`config.mk`:
```
export PLATFORM = ihp-sg13g2
export DESIGN_NAME = csi_tx_packetizer
export DESIGN_NICKNAME = d
export VERILOG_FILES = /design/src/rtl/csi_tx_packetizer.sv
export SDC_FILE = /design/constraint.sdc
export NUM_CORES = 1
export LEC_CHECK = 0
export ABC_AREA = 1
export BUFFER_PORTS_ARGS = -buffer_cell sg13g2_buf_2
export CAP_MARGIN = 15
export CELL_PAD_IN_SITES_DETAIL_PLACEMENT = 1
export CELL_PAD_IN_SITES_GLOBAL_PLACEMENT = 1
export CORE_UTILIZATION = 46
export DETAILED_ROUTE_END_ITERATION = 6
export GPL_TIMING_DRIVEN = 0
export PLACE_DENSITY_LB_ADDON = 0.3
export SKIP_LAST_GASP = 1
export SYNTH_ARGS = -nofsm -noshare
export SYNTH_HDL_FRONTEND = slang
export SYNTH_SLANG_ARGS = --single-unit
```
`constraint.sdc`:
```
create_clock -name CLK -period 1.5 [get_ports CLK]
set_clock_uncertainty 0.2 [all_clocks]
set_input_delay 0.075 -clock CLK [delete_from_list [all_inputs] [get_ports CLK]]
set_output_delay 0.075 -clock CLK [all_outputs]
set_load 0.01 [all_outputs]
```
`src/rtl/csi_tx_packetizer.sv`:
```
// rtl/csi_tx_packetizer.sv - two-lane CSI-2 transmit packetizer (sync, header+ECC, payload, CRC-16)
module csi_tx_packetizer #(
  parameter int GAP_CYCLES = 8
) (
  input  logic        CLK,
  input  logic        RST,
  input  logic        FS_REQ,
  input  logic        FE_REQ,
  input  logic [15:0] FRAME_NUM,
  input  logic        LINE_REQ,
  input  logic [1:0]  VC,
  input  logic [5:0]  DT,
  input  logic [15:0] WC,
  output logic        REQ_READY,
  input  logic        PIX_VALID,
  input  logic [15:0] PIX_DATA,
  output logic        PIX_READY,
  output logic [7:0]  DOUT0,
  output logic [7:0]  DOUT1,
  output logic        DVALID,
  output logic        BUSY,
  output logic        UNDERRUN
);

  typedef enum logic [2:0] {
    S_IDLE, S_SYNC, S_HDR0, S_HDR1, S_PAYLOAD, S_CRC, S_GAP
  } state_t;

  localparam logic [7:0] GAP_LAST = 8'(GAP_CYCLES - 1);

  state_t      state, state_d;
  logic [7:0]  di_q;
  logic [15:0] wc_q;
  logic        long_q;
  logic [14:0] words_left;
  logic [7:0]  gap_cnt;
  logic [15:0] crc_q;
  logic [5:0]  ecc;
  logic [23:0] d;
  logic [15:0] word_in;
  logic        accept;
  logic [7:0]  lane0_d, lane1_d;
  logic        dvalid_d;

  function automatic logic [15:0] crc16_byte(input logic [15:0] c, input logic [7:0] b);
    logic [15:0] r;
    r = c;
    for (int i = 0; i < 8; i++) begin
      if (r[0] ^ b[i]) r = (r >> 1) ^ 16'h8408;
      else             r = r >> 1;
    end
    return r;
  endfunction

  assign REQ_READY = (state == S_IDLE);
  assign PIX_READY = (state == S_PAYLOAD);
  assign BUSY      = (state != S_IDLE);
  assign accept    = REQ_READY && (FS_REQ || LINE_REQ || FE_REQ);
  // A starved payload cycle still goes out on the wire, as zeros.
  assign word_in   = PIX_VALID ? PIX_DATA : 16'h0000;

  assign d = {wc_q, di_q};
  assign ecc[0] = d[0]^d[1]^d[2]^d[4]^d[5]^d[7]^d[10]^d[11]^d[13]^d[16]^d[20]^d[21]^d[22]^d[23];
  assign ecc[1] = d[0]^d[1]^d[3]^d[4]^d[6]^d[8]^d[10]^d[12]^d[14]^d[17]^d[20]^d[21]^d[22]^d[23];
  assign ecc[2] = d[0]^d[2]^d[3]^d[5]^d[6]^d[9]^d[11]^d[12]^d[15]^d[18]^d[20]^d[21]^d[22];
  assign ecc[3] = d[1]^d[2]^d[3]^d[7]^d[8]^d[9]^d[13]^d[14]^d[15]^d[19]^d[20]^d[21]^d[23];
  assign ecc[4] = d[4]^d[5]^d[6]^d[7]^d[8]^d[9]^d[16]^d[17]^d[18]^d[19]^d[20]^d[22]^d[23];
  assign ecc[5] = d[10]^d[11]^d[12]^d[13]^d[14]^d[15]^d[16]^d[17]^d[18]^d[19]^d[21]^d[22]^d[23];

  always_ff @(posedge CLK) begin
    if (RST) state <= S_IDLE;
    else     state <= state_d;
  end

  always_comb begin
    state_d  = state;
    lane0_d  = 8'h00;
    lane1_d  = 8'h00;
    dvalid_d = 1'b0;
    case (state)
      S_IDLE: if (accept) state_d = S_SYNC;
      S_SYNC: begin
        state_d  = S_HDR0;
        lane0_d  = 8'hB8;
        lane1_d  = 8'hB8;
        dvalid_d = 1'b1;
      end
      S_HDR0: begin
        state_d  = S_HDR1;
        lane0_d  = di_q;
        lane1_d  = wc_q[7:0];
        dvalid_d = 1'b1;
      end
      S_HDR1: begin
        if (!long_q)                 state_d = S_GAP;
        else if (wc_q[15:1] == 15'd0) state_d = S_CRC;
        else                         state_d = S_PAYLOAD;
        lane0_d  = wc_q[15:8];
        lane1_d  = {2'b00, ecc};
        dvalid_d = 1'b1;
      end
      S_PAYLOAD: begin
        if (words_left == 15'd1) state_d = S_CRC;
        lane0_d  = word_in[7:0];
        lane1_d  = word_in[15:8];
        dvalid_d = 1'b1;
      end
      S_CRC: begin
        state_d  = S_GAP;
        lane0_d  = crc_q[7:0];
        lane1_d  = crc_q[15:8];
        dvalid_d = 1'b1;
      end
      S_GAP: if (gap_cnt == GAP_LAST) state_d = S_IDLE;
      default: state_d = S_IDLE;
    endcase
  end

  always_ff @(posedge CLK) begin
    if (RST) begin
      di_q   <= 8'h00;
      wc_q   <= 16'h0000;
      long_q <= 1'b0;
    end else if (accept) begin
      if (FS_REQ) begin
        di_q   <= {VC, 6'h00};
        wc_q   <= FRAME_NUM;
        long_q <= 1'b0;
      end else if (LINE_REQ) begin
        di_q   <= {VC, DT};
        wc_q   <= WC & 16'hFFFE;
        long_q <= 1'b1;
      end else begin
        di_q   <= {VC, 6'h01};
        wc_q   <= FRAME_NUM;
        long_q <= 1'b0;
      end
    end
  end

  always_ff @(posedge CLK) begin
    if (RST) begin
      words_left <= 15'd0;
      gap_cnt    <= 8'd0;
      crc_q      <= 16'hFFFF;
      UNDERRUN   <= 1'b0;
    end else begin
      gap_cnt <= (state == S_GAP) ? gap_cnt + 8'd1 : 8'd0;
      if (state == S_HDR1) begin
        words_left <= wc_q[15:1];
        crc_q      <= 16'hFFFF;
      end else if (state == S_PAYLOAD) begin
        words_left <= words_left - 15'd1;
        crc_q      <= crc16_byte(crc16_byte(crc_q, word_in[7:0]), word_in[15:8]);
        if (!PIX_VALID) UNDERRUN <= 1'b1;
      end
    end
  end

  always_ff @(posedge CLK) begin
    if (RST) begin
      DOUT0  <= 8'h00;
      DOUT1  <= 8'h00;
      DVALID <= 1'b0;
    end else begin
      DOUT0  <= lane0_d;
      DOUT1  <= lane1_d;
      DVALID <= dvalid_d;
    end
  end

endmodule

```
### Yosys cells after proc, flatten, opt, wreduce, memory -nomap -nowiden

Index checks and enable logic that the tools add are counted.

* add/subtract/negate cells: 2
* equal/unequal tests: 11
* muxes and demuxes: 79
* bitwise operators: 108
* shift operators: 0
* reductions and logical operators: 12
* order comparisons: 0
* div/mod/pow operators: 0
* multiply operators: 0

Operators with widths (number)
* two-way mux 16 bit: 64
* bitwise XOR 1 bit: 89
* case mux 8 bit (5 select lines): 2
* NOT 2 -> 3 bit: 16
* two-way mux 15 bit: 2
* case mux 3 bit (7 select lines): 1
* == test 15 x 1 -> 1 bit (second input constant): 1
* logical NOT 15 bit: 1
* subtractor 15 x 1 -> 15 bit (second input constant): 1
* two-way mux 3 bit: 4
* two-way mux 6 bit: 2
* == test 3 bit (second input constant): 3
* adder 8 x 1 -> 8 bit (second input constant): 1
* == test 8 x 3 -> 1 bit (second input constant): 1
* == test 3 x 2 -> 1 bit (second input constant): 2
* AND reduction 3 bit: 2
* OR reduction 5 bit: 1
* two-way mux 1 bit: 4
* != test 2 x 1 -> 1 bit (second input constant): 2
* OR reduction 2 bit: 2
* == test 3 x 1 -> 1 bit (second input constant): 1
* logical NOT 3 bit: 1
* NOT 1 bit: 3
* nonzero test 3 bit: 1
* 4 further kinds: 5

* latch bits: 0
* memory bits (writable): 0
* output and inout port bits: 21
* ROM bits: 0
* bits of input ports: 62
* flip-flop bits (word level): 85
* memories: 0

### Longest topological paths before layout

Gate-level depths: netlist (run 1).

* depth after elaboration: 78
* mapped depth: 14
* mapped depth without buffers: 14

### Worst setup path before layout (run 1)

Ideal clock, no wire load.

* path kind: register -> register
* from: reg words_left[0]
* to: reg words_left[14]
* required time: 1.174 ns
* stages on the path, launching flop included: 10
* path buffers: 0
* arrival time: 0.965 ns
* library setup time: 0.126 ns
* slack: 0.209 ns
* cell sequence: dfrbpq_1 nor2_2 nand2_2 nor2_2 nand2_2 nor2_2 nand3_1 o21ai_1 nand3_1 a21oi_1

* longest elaborated chain between the ends: 3

RTL lines
* start: declaration: line 35 `logic [14:0] words_left;`
* start signal: assignment: line 150 `words_left <= wc_q[15:1];`
* start signal: assignment: line 153 `words_left <= words_left - 15'd1;`
* subtractor 15 x 1 -> 15 bit: line 153
* two-way mux 15 bit: line 152 `end else if (state == S_PAYLOAD) begin`
* two-way mux 15 bit: line 149 `if (state == S_HDR1) begin`

Every way passes these cells. The select of a mux whose other input is x is not followed.
A chain may end at the register's enable or synchronous reset.

### Worst setup path after layout (run 1)

* from: reg wc_q[14]
* to: reg DOUT1[2]

* longest elaborated chain between the ends: 2

RTL lines
* start: declaration: line 33 `logic [15:0] wc_q;`
* start signal: assignment: line 131 `wc_q <= WC & 16'hFFFE;`
* bitwise XOR 1 bit: line 65 `assign ecc[2] = d[0]^d[2]^d[3]^d[5]^d[6]^d[9]^d[11]^d[12]^d[15]^d[18]^d[20]^d[21]^d[22];`
* case mux 8 bit (5 select lines): line 80 `case (state)`
* end signal: assignment: line 167 `DOUT1 <= lane1_d;`
* end: declaration: line 19 `output logic [7:0] DOUT1,`

Every way passes these cells.

==> results of run 1 <==
==> sequential cells by signal, indices dropped and copies added, names as in the netlist <==
register	count
DOUT0	8
DOUT1	8
wc_q	16
gap_cnt	8
state	3
crc_q	16
words_left	15
UNDERRUN	1
long_q	1
DVALID	1
di_q	8
==> report_power, final <==
part	switching (mW)	total, mW	internal [mW]
sequential	0.596	4.55	3.96
clock	0.817	2.44	1.62
combinational	4.38	7.32	2.94
total	5.79	14.3	8.51
==> cells by family (layout without fill, tap and decap cells) <==
| kind of cell | after synthesis | count (layout) | synth area share, % |
|---|---|---|---|
| AOI/OAI and AO/OA | 163 | 163 | 15.1 |
| and+or+nand+nor | 286 | 286 | 23.8 |
| xor gates and xnor gates | 93 | 93 | 13.2 |
| DFF | 85 | 85 | 40.6 |
| buffers and inverters | 102 | 355 | 7.32 |
| other | 1 | 85 | 0.0707 |
==> tightest hold or removal path: stages <==
cell and delay (ns):
buf_16 0.06, buf_8 0.09, buf_16 0.08, nand2_1 0.06, o21ai_1 0.06, and2_1 0.07
==> worst max-delay path by stage <==
stage               slack (ns)                       start  depth (start not counted)                          end
finish                   -0.13       wc_q[14]$_SDFFE_PP0P_                          9          DOUT1[2]$_SDFF_PP0_
detailed placement       -0.61                   PIX_VALID                         12        crc_q[1]$_SDFFE_PP1P_
floorplan                 0.21  words_left[0]$_SDFFE_PP0P_                          9  words_left[14]$_SDFFE_PP0P_
CTS                      -0.06        wc_q[6]$_SDFFE_PP0P_                          7          DOUT1[5]$_SDFF_PP0_
global placement         -0.15       state[0]$_SDFFE_PP0P_                          9          DOUT1[4]$_SDFF_PP0_
global route             -0.15       wc_q[14]$_SDFFE_PP0P_                          9          DOUT1[2]$_SDFF_PP0_
==> per-stage QoR <==
| step | utilization (%) | TNS [ns] | hold slack [ns] | total power [mW] | cells |
|---|---|---|---|---|---|
| after floorplan | - | 0 | -0.00242 | 8.38 | 814 |
| after global placement | 52.9 | -1.05 | 0.0558 | 9.54 | 894 |
| after detailed placement | 53.8 | -11.51 | 0.0616 | 10.0 | 921 |
| after CTS | 62.6 | -0.0765 | 0.00521 | 12.9 | 1018 |
| after global routing | 65.3 | -2.17 | 0.0123 | 14.9 | 1067 |
| final | 65.3 | -0.536 | 0.0204 | 14.3 | 1067 |
==> cells in the mapped netlist, drive strengths merged <==
master | count | area, um^2
a22oi | 23 | 250
a221oi | 4 | 58.1
nand2b | 18 | 191
nor2b | 20 | 181
nor2 | 49 | 370
nand4 | 1 | 10.9
nand3 | 51 | 463
buf | 41 | 408
nor4 | 5 | 54.4
a21oi | 94 | 853
nand2 | 117 | 922
tiehi | 1 | 7.26
and2 | 3 | 27.2
a21o | 2 | 25.4
nand3b | 5 | 63.5
dfrbpq | 85 | 4160
o21ai | 40 | 363
or4 | 1 | 14.5
nor3 | 16 | 145
xor2 | 12 | 174
inv | 61 | 343
xnor2 | 81 | 1180
==> routing by layer <==
metal / GRT usage (%) / up-vias
Metal1: - / 3058
Metal2: 33.1 / 3329
Metal3: 17.6 / 532
Metal4: 0.781 / 15
Metal5: 0 / -
==> what timing repair did <==
action                     in CTS  in global routing
hold endpoints to repair       49                  0
setup endpoints to repair      53                 69
setup buffers                  13                 58
pin swaps                      11                 46
resized for setup              23                 70
hold buffers                   58                  0
==> final cells by class <==
type / instances / area (um^2) / area share [%]
Multi-Input combinational cell: 542 / 5490 / 38.3
Timing Repair Buffer: 234 / 2470 / 17.2
Clock buffer: 17 / 749 / 5.23
Sequential cell: 85 / 4190 / 29.3
Inverter: 61 / 365 / 2.55
Clock inverter: 11 / 59.9 / 0.418
Tie cell: 85 / 617 / 4.31
Buffer: 32 / 377 / 2.64
==> impl_metrics.tcl, run 1 <==
set metrics [dict create \
    r2r-end "DOUT1[2]$_SDFF_PP0_" \
    leakagePower_nw 453 \
    vias 6934 \
    grt.total_usage_pct 12.4 \
    clk_latency_ns 0.30 \
    status "complete, but fails checks" \
    io_buffers 80 \
    num_rows 39 \
    metal4_length_um 3980 \
    initial_core_util_pct 46.8 \
    synth_cell_types 30 \
    crit_fanout 6 \
    final_nets 1120 \
    grt_first_pass_wirelength_um 47300 \
    arrival_ns 1.60 \
    grt_max_degree 17 \
    pin_count 83 \
    fp.dieArea_mm2 0.0340 \
    hold_viol_final 0 \
    h-tree-depth 4 \
    worst_slew_pin_slew_ns 0.275 \
    place_hpwl_um 21700 \
    place_ws_ns -0.615 \
    drcViolationCount 0 \
    reg2reg_from "wc_q[14]$_SDFFE_PP0P_" \
    layout-drive-gt1-share_pct 21.0 \
    cp_slowest_cell "dfrbpq_1" \
    clk_pin_slew_ns 0.03 \
    synthCells 730 \
    die_x_um 184 \
    drv_cap 0 \
    gp_congestion 0.538 \
    drv_slew 0 \
    critPathRequiredTime_ns 1.47 \
    top_layer "Metal5" \
    cp_cell_sequence "buf_8, xnor2_1, buf_1, xnor2_1, buf_1, xnor2_1, a21oi_1, o21ai_1, a21oi_1" \
    numCtsBuffers 17 \
    violations "max-fanout violations, negative setup slack" \
    rsz0062_at_grt "true" \
    cts_tree "done" \
    clockBufferDepth 2 \
    final_cell_mix "buf_2, buf_1, a21oi_1" \
    design_area_mm2 0.0143 \
    placed_area_mm2 0.0118 \
    area_growth_pct 39.5 \
    diodes 0 \
    relSlewSlack_pct 89.0 \
    cp-end-kind "register" \
    hold_class "in2reg" \
    ir_drop_mv 16.6 \
    final.period_utilization_pct 108 \
    crit_type "reg2reg" \
    fin_crit_ns 1.63 \
    grt_pass1_vias 6351 \
    wl_per_cell_um 33.9 \
    routed_via_density 6.50 \
    cp_common_cell "xnor2_1" \
    p_per_area_mw_per_mm2 999 \
    wl_metal3_um 13700 \
    avgSynthCellArea_um2 14.1 \
    routed_wl_um 36200 \
    crit_family "XOR/XNOR gates" \
    worstHoldStart "PIX_VALID" \
    path_buf_inv 3 \
    final_common_cell "buf_2" \
    die-height_um 184 \
    setup_ws_ns -0.126 \
    synth_warnings 1 \
    cp-start-kind "register" \
    dr.first_iter.drc_count 708 \
    cts.sinks 85 \
    ant_nets 0 \
    drv_fanout 1 \
    whs_endpoint "DOUT1[7]$_SDFF_PP0_" \
    ff2ff_setup_slack_ns -0.13 \
    r2r_cells 9 \
    yosysSeqAreaShare_pct 40.6 \
    wl_metal2_um 18400 \
    setup_violations 15 \
    root_buffer "buf_8" \
    holdPathStages 6 \
    antenna_found_initial 0 \
    nFillCells 1505 \
    synth.cell_area_mm2 0.0103 \
    crit_path_max_incr_delay_ns 0.19 \
    firstDrtPassIters 5 \
    core_mm2 0.0219 \
    max_freq_ghz 0.615 \
    grt.overflow.total 0 \
    tap_cells 0 \
    ys_ff_latch 85 \
]
Power figures use the tool's default switching activity.
==> run 2: changes to the inputs <==
--- a/config.mk
+++ b/config.mk
@@ -5,12 +5,11 @@
 export SDC_FILE = /design/constraint.sdc
 export NUM_CORES = 1
 export LEC_CHECK = 0
-export ABC_AREA = 1
 export BUFFER_PORTS_ARGS = -buffer_cell sg13g2_buf_2
 export CAP_MARGIN = 15
 export CELL_PAD_IN_SITES_DETAIL_PLACEMENT = 1
 export CELL_PAD_IN_SITES_GLOBAL_PLACEMENT = 1
-export CORE_UTILIZATION = 46
+export CORE_UTILIZATION = 50
 export DETAILED_ROUTE_END_ITERATION = 6
 export GPL_TIMING_DRIVEN = 0
 export PLACE_DENSITY_LB_ADDON = 0.3
==> constraint.sdc (replaced) <==
create_clock -name CLK -period 2.01 [get_ports CLK]
set_clock_uncertainty 0.2 [all_clocks]
set_input_delay 0.1005 -clock CLK [delete_from_list [all_inputs] [get_ports CLK]]
set_output_delay 0.1005 -clock CLK [all_outputs]
set_load 0.01 [all_outputs]
==> run 2 against run 1 <==
Net effect: the run still ends with max-fanout violations, negative setup slack unresolved; final cell count decreased by 11%; non-clock buffer count decreased by 36; die area decreased by 8.2%; sequential share of layout area increased by 1.8 points; critical path type unchanged; critical endpoint is now di_q[0]$_SDFFE_PP0P_; largest cell class unchanged; largest power group is now registers; highest routed layer unchanged.
==> impl_metrics.tcl, run 2 <==
set metrics [dict create \
    status "complete, but fails checks" \
    violations "max-fanout violations, negative setup slack" \
    vias 6674 \
    fp.dieArea_mm2 0.0312 \
    design_area_mm2 0.0134 \
    firstDrtPassIters 5 \
    relSlewSlack_pct 82.9 \
    drcViolationCount 0 \
    cp-start-kind "register" \
    h-tree-depth 4 \
    synth_cell_types 35 \
    avgSynthCellArea_um2 15.2 \
    startpoint "state[1]$_SDFFE_PP0P_" \
    pin_count 83 \
    die_x_um 177 \
    reg2reg_from "state[1]$_SDFFE_PP0P_" \
    top_regs "crc_q x16, wc_q x16, words_left x15" \
    grt.total_usage_pct 14.9 \
    core_mm2 0.0197 \
    die-height_um 177 \
    grt_max_degree 17 \
    antenna_found_initial 0 \
    fin_crit_ns 2.08 \
    cp-end-kind "register" \
    final_cell_mix "buf_2, nor2_1, dfrbpq_1, tiehi, xnor2_1" \
    cp_cell_sequence "buf_2, buf_2, nor3_2, buf_1, buf_1, nand2b_1, buf_1, nor3_1, dlygate4sd3_1, a21oi_1, nor2_1" \
    routed_via_density 7.05 \
    wl_per_cell_um 40.9 \
    p_per_area_mw_per_mm2 429 \
    dr.first_iter.drc_count 856 \
    hold_viol_final 0 \
    place_hpwl_um 21100 \
    layout-drive-gt1-share_pct 13.7 \
    clk_latency_ns 0.30 \
    tns_ns -0.0969 \
    ff2ff_setup_slack_ns -0.07 \
    synth_commonest_cells "nor2_1, dfrbpq_1, xnor2_1, a21oi_1, nand2_1" \
    root_buffer "buf_8" \
    area_growth_pct 33.5 \
    hold_class "in2reg" \
    io_buffers 79 \
    synth_area_leaders "dfrbpq_1, xnor2_1, nor2_1" \
    worstSetupPathDepth 11 \
    final.period_utilization_pct 103 \
    synth_warnings 1 \
    final_nets 1000 \
    diodes 0 \
    cts.sinks 85 \
    holdWs_ns 0.0337 \
    crit_type "reg2reg" \
    drv_slew 0 \
    final_common_cell "buf_2" \
    setup_violations 4 \
    drv_fanout 1 \
    synth_top_area_share_pct 41.5 \
    tap_cells 0 \
    r2r_cells 11 \
    clk_pin_slew_ns 0.03 \
    synth_ff_type "dfrbpq_1" \
    cp-endpoint "di_q[0]$_SDFFE_PP0P_" \
    initial_core_util_pct 50.8 \
    drv_cap 0 \
    r2r-end "di_q[0]$_SDFFE_PP0P_" \
    grt_pass1_vias 6216 \
    rsz0062_at_grt "true" \
    synthCells 660 \
    critPathRequiredTime_ns 1.98 \
    crit_path_max_incr_delay_ns 0.39 \
    worst_slew_pin_slew_ns 0.429 \
    routed_wl_um 38700 \
    numCtsBuffers 17 \
    placed_area_mm2 0.0116 \
    fin_util_pct 67.9 \
    cts_tree "done" \
    path_buf_inv 6 \
    cp_common_cell "buf_1" \
    gp_congestion 0.547 \
    crit_fanout 8 \
    synth_most_common_cell "nor2_1" \
    power_mw 5.74 \
    clockBufferDepth 2 \
    num_rows 37 \
    ys_ff_latch 85 \
    arrival_ns 2.04 \
    ir_drop_mv 4.84 \
    grt_first_pass_wirelength_um 50700 \
    max_freq_ghz 0.482 \
    synth.cell_area_mm2 0.0100 \
    synth_top_area_cell "dfrbpq_1" \
    setup_ws_ns -0.0658 \
    grt.overflow.total 0 \
    crit_family "buffers and inverters" \
    ant_nets 0 \
    leakagePower_nw 377 \
    yosysSeqAreaShare_pct 41.5 \
    cp_slowest_cell "dlygate4sd3_1" \
]
-- run 2: cell families (layout without fill, tap and decap cells) --
logic type	count (synthesis)	after routing	share of synthesized area [%]
AO/OA/AOI/OAI	122	122	12.2
XOR/XNOR	104	104	15.0
AND/OR/NAND/NOR	259	259	22.2
other	1	85	0.0724
multiplexers	20	20	3.64
buffers and inverters	69	272	5.28
flip-flops	85	85	41.5
-- run 2: per-layer routing --
metal	wire length (um)	share of wire [%]	global-route usage (%)
Metal4	6450	17	1.96
Metal3	13700	35	19.3
Metal2	18400	47	41.3
Metal5	164	0.42	0
-- run 2: timing repair --
action | 4_1_cts | 5_1_grt
resized for setup | 1 | 13
gates cloned | 0 | 0
endpoints found under the hold margin | 39 | 0
setup endpoints to repair | 1 | 37
setup buffers | 0 | 7
hold buffers | 55 | 0
pin swaps | 0 | 2
-- run 2: metrics by stage --
| step | worst slack (ns) | std cells |
|---|---|---|
| after global placement | 0.242 | 823 |
| after detailed placement | 0.0516 | 857 |
| after global routing | -0.147 | 947 |
| after CTS | 0.00690 | 940 |
| final | -0.0658 | 947 |
| after floorplan | 0.507 | 744 |
-- run 2: where the power goes --
part           switching (mW)  internal [mW]  total, mW
clock network           0.664           1.21       1.87
registers              0.0625           2.39       2.46
logic                   0.850          0.563       1.41
total                    1.58           4.17       5.74
-- run 2: layout make-up --
cell class / instances / area [um^2]
buffer: 55 / 454
clock buffer: 17 / 749
clock inverter: 11 / 59.9
fill: 1302 / 6340
inverter: 14 / 78.0
multi-input combinational: 505 / 5340
sequential: 85 / 4160
tie: 85 / 617
timing repair buffer: 175 / 1930
-- run 2: worst min path at each step --
stage / startpoint / endpoint / slack, ns / depth (start not counted)
floorplan: VC[0] / di_q[6]$_SDFFE_PP0P_ / 0.006 / 2
detailed placement: UNDERRUN$_SDFFE_PP0P_ / UNDERRUN$_SDFFE_PP0P_ / 0.08 / 2
global placement: UNDERRUN$_SDFFE_PP0P_ / UNDERRUN$_SDFFE_PP0P_ / 0.08 / 2
global route: PIX_VALID / DOUT0[1]$_SDFF_PP0_ / 0.04 / 5
finish: PIX_VALID / DOUT0[1]$_SDFF_PP0_ / 0.03 / 5
CTS: PIX_VALID / DOUT0[4]$_SDFF_PP0_ / 0.006 / 5
-- run 2: worst min-delay path: cells and delay by family --
family	cells	cell delay (ns)
simple gates	1	0.10
buf+inv	2	0.12
compound gates	2	0.18
==> run 3: changes to the inputs <==
--- a/config.mk
+++ b/config.mk
@@ -5,13 +5,15 @@
 export SDC_FILE = /design/constraint.sdc
 export NUM_CORES = 1
 export LEC_CHECK = 0
+export ABC_AREA = 1
 export BUFFER_PORTS_ARGS = -buffer_cell sg13g2_buf_2
 export CAP_MARGIN = 15
 export CELL_PAD_IN_SITES_DETAIL_PLACEMENT = 1
 export CELL_PAD_IN_SITES_GLOBAL_PLACEMENT = 1
-export CORE_UTILIZATION = 50
+export CORE_UTILIZATION = 49
 export DETAILED_ROUTE_END_ITERATION = 6
 export GPL_TIMING_DRIVEN = 0
+export HOLD_SLACK_MARGIN = 0.03
 export PLACE_DENSITY_LB_ADDON = 0.3
 export SKIP_LAST_GASP = 1
 export SYNTH_ARGS = -nofsm -noshare
==> run 3 against run 2 <==
Net effect: the run ends with max-fanout violations unresolved; via count fell by 1.7%; power rose by 73%; final cell count rose by 6.3%; die area rose by 3.5%; global-route usage fell by 0.23 points; sequential cell count did not move; critical path type is now in2reg.
==> impl_metrics.tcl, run 3 (synthesis results as in run 1) <==
set metrics [dict create \
    fp.dieArea_mm2 0.0323 \
    cp_cell_sequence "buf_16, buf_2, buf_16, buf_1, nand2_2, xnor2_1, xnor2_1, nand2b_2, nand2_2, nand2_1, nand3_1, nand3_1, nand2_1" \
    drv_fanout 1 \
    p_comb_share_pct 49.3 \
    pin_count 83 \
    grt.total_usage_pct 14.7 \
    register_area_mm2 0.00416 \
    worst_slew_pin_slew_ns 0.318 \
    wl_per_cell_um 34.2 \
    max_freq_ghz 0.522 \
    die_x_um 180 \
    routed_via_density 6.51 \
    routed_wl_um 34400 \
    hold_class "in2reg" \
    cp-end-kind "register" \
    clkPwrFrac_pct 18.3 \
    p_int_mw 5.91 \
    multi_input_area_mm2 0.00535 \
    grt_pass1_vias 6623 \
    tap_cells 0 \
    place_hpwl_um 21500 \
    area_growth_pct 32.1 \
    final_cell_mix "nand2_1, a21oi_1, buf_2" \
    holdPathStages 5 \
    final.period_utilization_pct 95.3 \
    holdWs_ns 0.0448 \
    clk_pin_slew_ns 0.03 \
    p_per_area_mw_per_mm2 733 \
    arrival_ns 1.89 \
    setup_ws_ns 0.0948 \
    relSlewSlack_pct 87.3 \
    core_mm2 0.0201 \
    placed_cells 921 \
    die-height_um 180 \
    gp_congestion 0.527 \
    cts_tree "done" \
    antenna_found_initial 0 \
    switching_power_mw 4.03 \
    final_nets 1060 \
    nFillCells 1364 \
    power_mw 9.94 \
    initial_core_util_pct 51.0 \
    clk_latency_ns 0.31 \
    place_ws_ns -0.101 \
    dr.first_iter.drc_count 748 \
    grt.overflow.total 0 \
    fin_util_pct 67.3 \
    numCtsBuffers 17 \
    postCtsSetupRepairBufs 0 \
    drv_cap 0 \
    cp-start-kind "primary input" \
    hold_viol_final 0 \
    fin_crit_ns 1.92 \
    ant_nets 0 \
    p_sw_share_pct 40.5 \
    top_regs "crc_q x16, wc_q x16, words_left x15" \
    ir_drop_mv 10.3 \
    grt_max_degree 17 \
    instances_no_fill 1007 \
    leakagePower_nw 386 \
    setup_violations 0 \
    rsz0062_at_grt "false" \
    cp_slowest_cell "xnor2_1" \
    crit_type "in2reg" \
    cts.sinks 85 \
    vias 6560 \
    h-tree-depth 4 \
    firstDrtPassIters 5 \
    r2r_cells 10 \
    io_buffers 80 \
    status "complete, but fails checks" \
    num_rows 37 \
    clockBufferDepth 2 \
    final_common_cell "nand2_1" \
    root_buffer "buf_8" \
    layout-drive-gt1-share_pct 14.3 \
    p_seq_share_pct 32.4 \
    violations "max-fanout violations" \
    critPathRequiredTime_ns 1.99 \
    crit_path_max_incr_delay_ns 0.26 \
    drv_slew 0 \
    grt_first_pass_wirelength_um 52000 \
    crit_fanout 8 \
    diodes 0 \
    drcViolationCount 0 \
]
## run 3: cell count changes in the layout (fill, tap and decap cells not counted), moves of 13 or more
cell | before | now
nand2_1 | 45 | 97
inv_1 | 24 | 68
nor2_1 | 86 | 45
a21oi_1 | 56 | 93
nand3_1 | 22 | 51
mux2_1 | 19 | 0
nand2_2 | 2 | 20
buf_1 | 72 | 55
xor2_1 | 27 | 12
nor3_1 | 29 | 16
o21ai_1 | 27 | 40
## run 3: critical path: cells and delay by family
kind	cells	cell delay, ns
XOR/XNOR	2	0.46
buffers and inverters	4	0.54
AND/OR/NAND/NOR	7	0.77
## run 3: final cells by class
class	count	area share (%)
Inverter	61	2.53
Tie cell	85	4.55
Multi-Input combinational cell	542	39.4
Clock inverter	11	0.442
Buffer	41	3.01
Timing Repair Buffer	165	13.8
Clock buffer	17	5.53
Sequential cell	85	30.7
## run 3: final timing paths
path | start | endpoint | slack (ns)
min | PIX_VALID | DOUT1[3]$_SDFF_PP0_ | 0.04
min reg2reg | gap_cnt[0]$_SDFF_PP0_ | gap_cnt[0]$_SDFF_PP0_ | 0.07
max | PIX_VALID | crc_q[8]$_SDFFE_PP1P_ | 0.09
max reg2reg | state[0]$_SDFFE_PP0P_ | DOUT1[5]$_SDFF_PP0_ | 0.17
## run 3: layer usage
layer,track usage (%),routed length (um),up-vias
Metal1,-,-,2935
Metal2,39.0,17800,3156
Metal3,19.9,13300,455
Metal4,2.25,3340,14
Metal5,0,78,-
## run 3: timing repair
action                                 CTS  global route
setup endpoints to repair                0            11
endpoints found under the hold margin   48             0
hold buffers                            58             0
gates resized for setup                  0             2
## run 3: per-stage QoR
step	area [um^2]	setup TNS, ns
after global routing	13600	0
final	13600	0
after global placement	11600	0
after detailed placement	11800	-0.335
after CTS	13600	0
after floorplan	10900	0
## run 3: power by group through the flow
| stage | combinational, mW | sequential, mW | clock (mW) |
|---|---|---|---|
| 2_1_floorplan | 3.13 | 3.13 | 0 |
| 3_3_place_gp | 3.93 | 3.18 | 0 |
| 3_5_place_dp | 4.20 | 3.21 | 0 |
| 4_1_cts | 4.43 | 3.19 | 1.80 |
| 5_1_grt | 5.24 | 3.25 | 1.90 |
| 6_report | 4.91 | 3.22 | 1.82 |
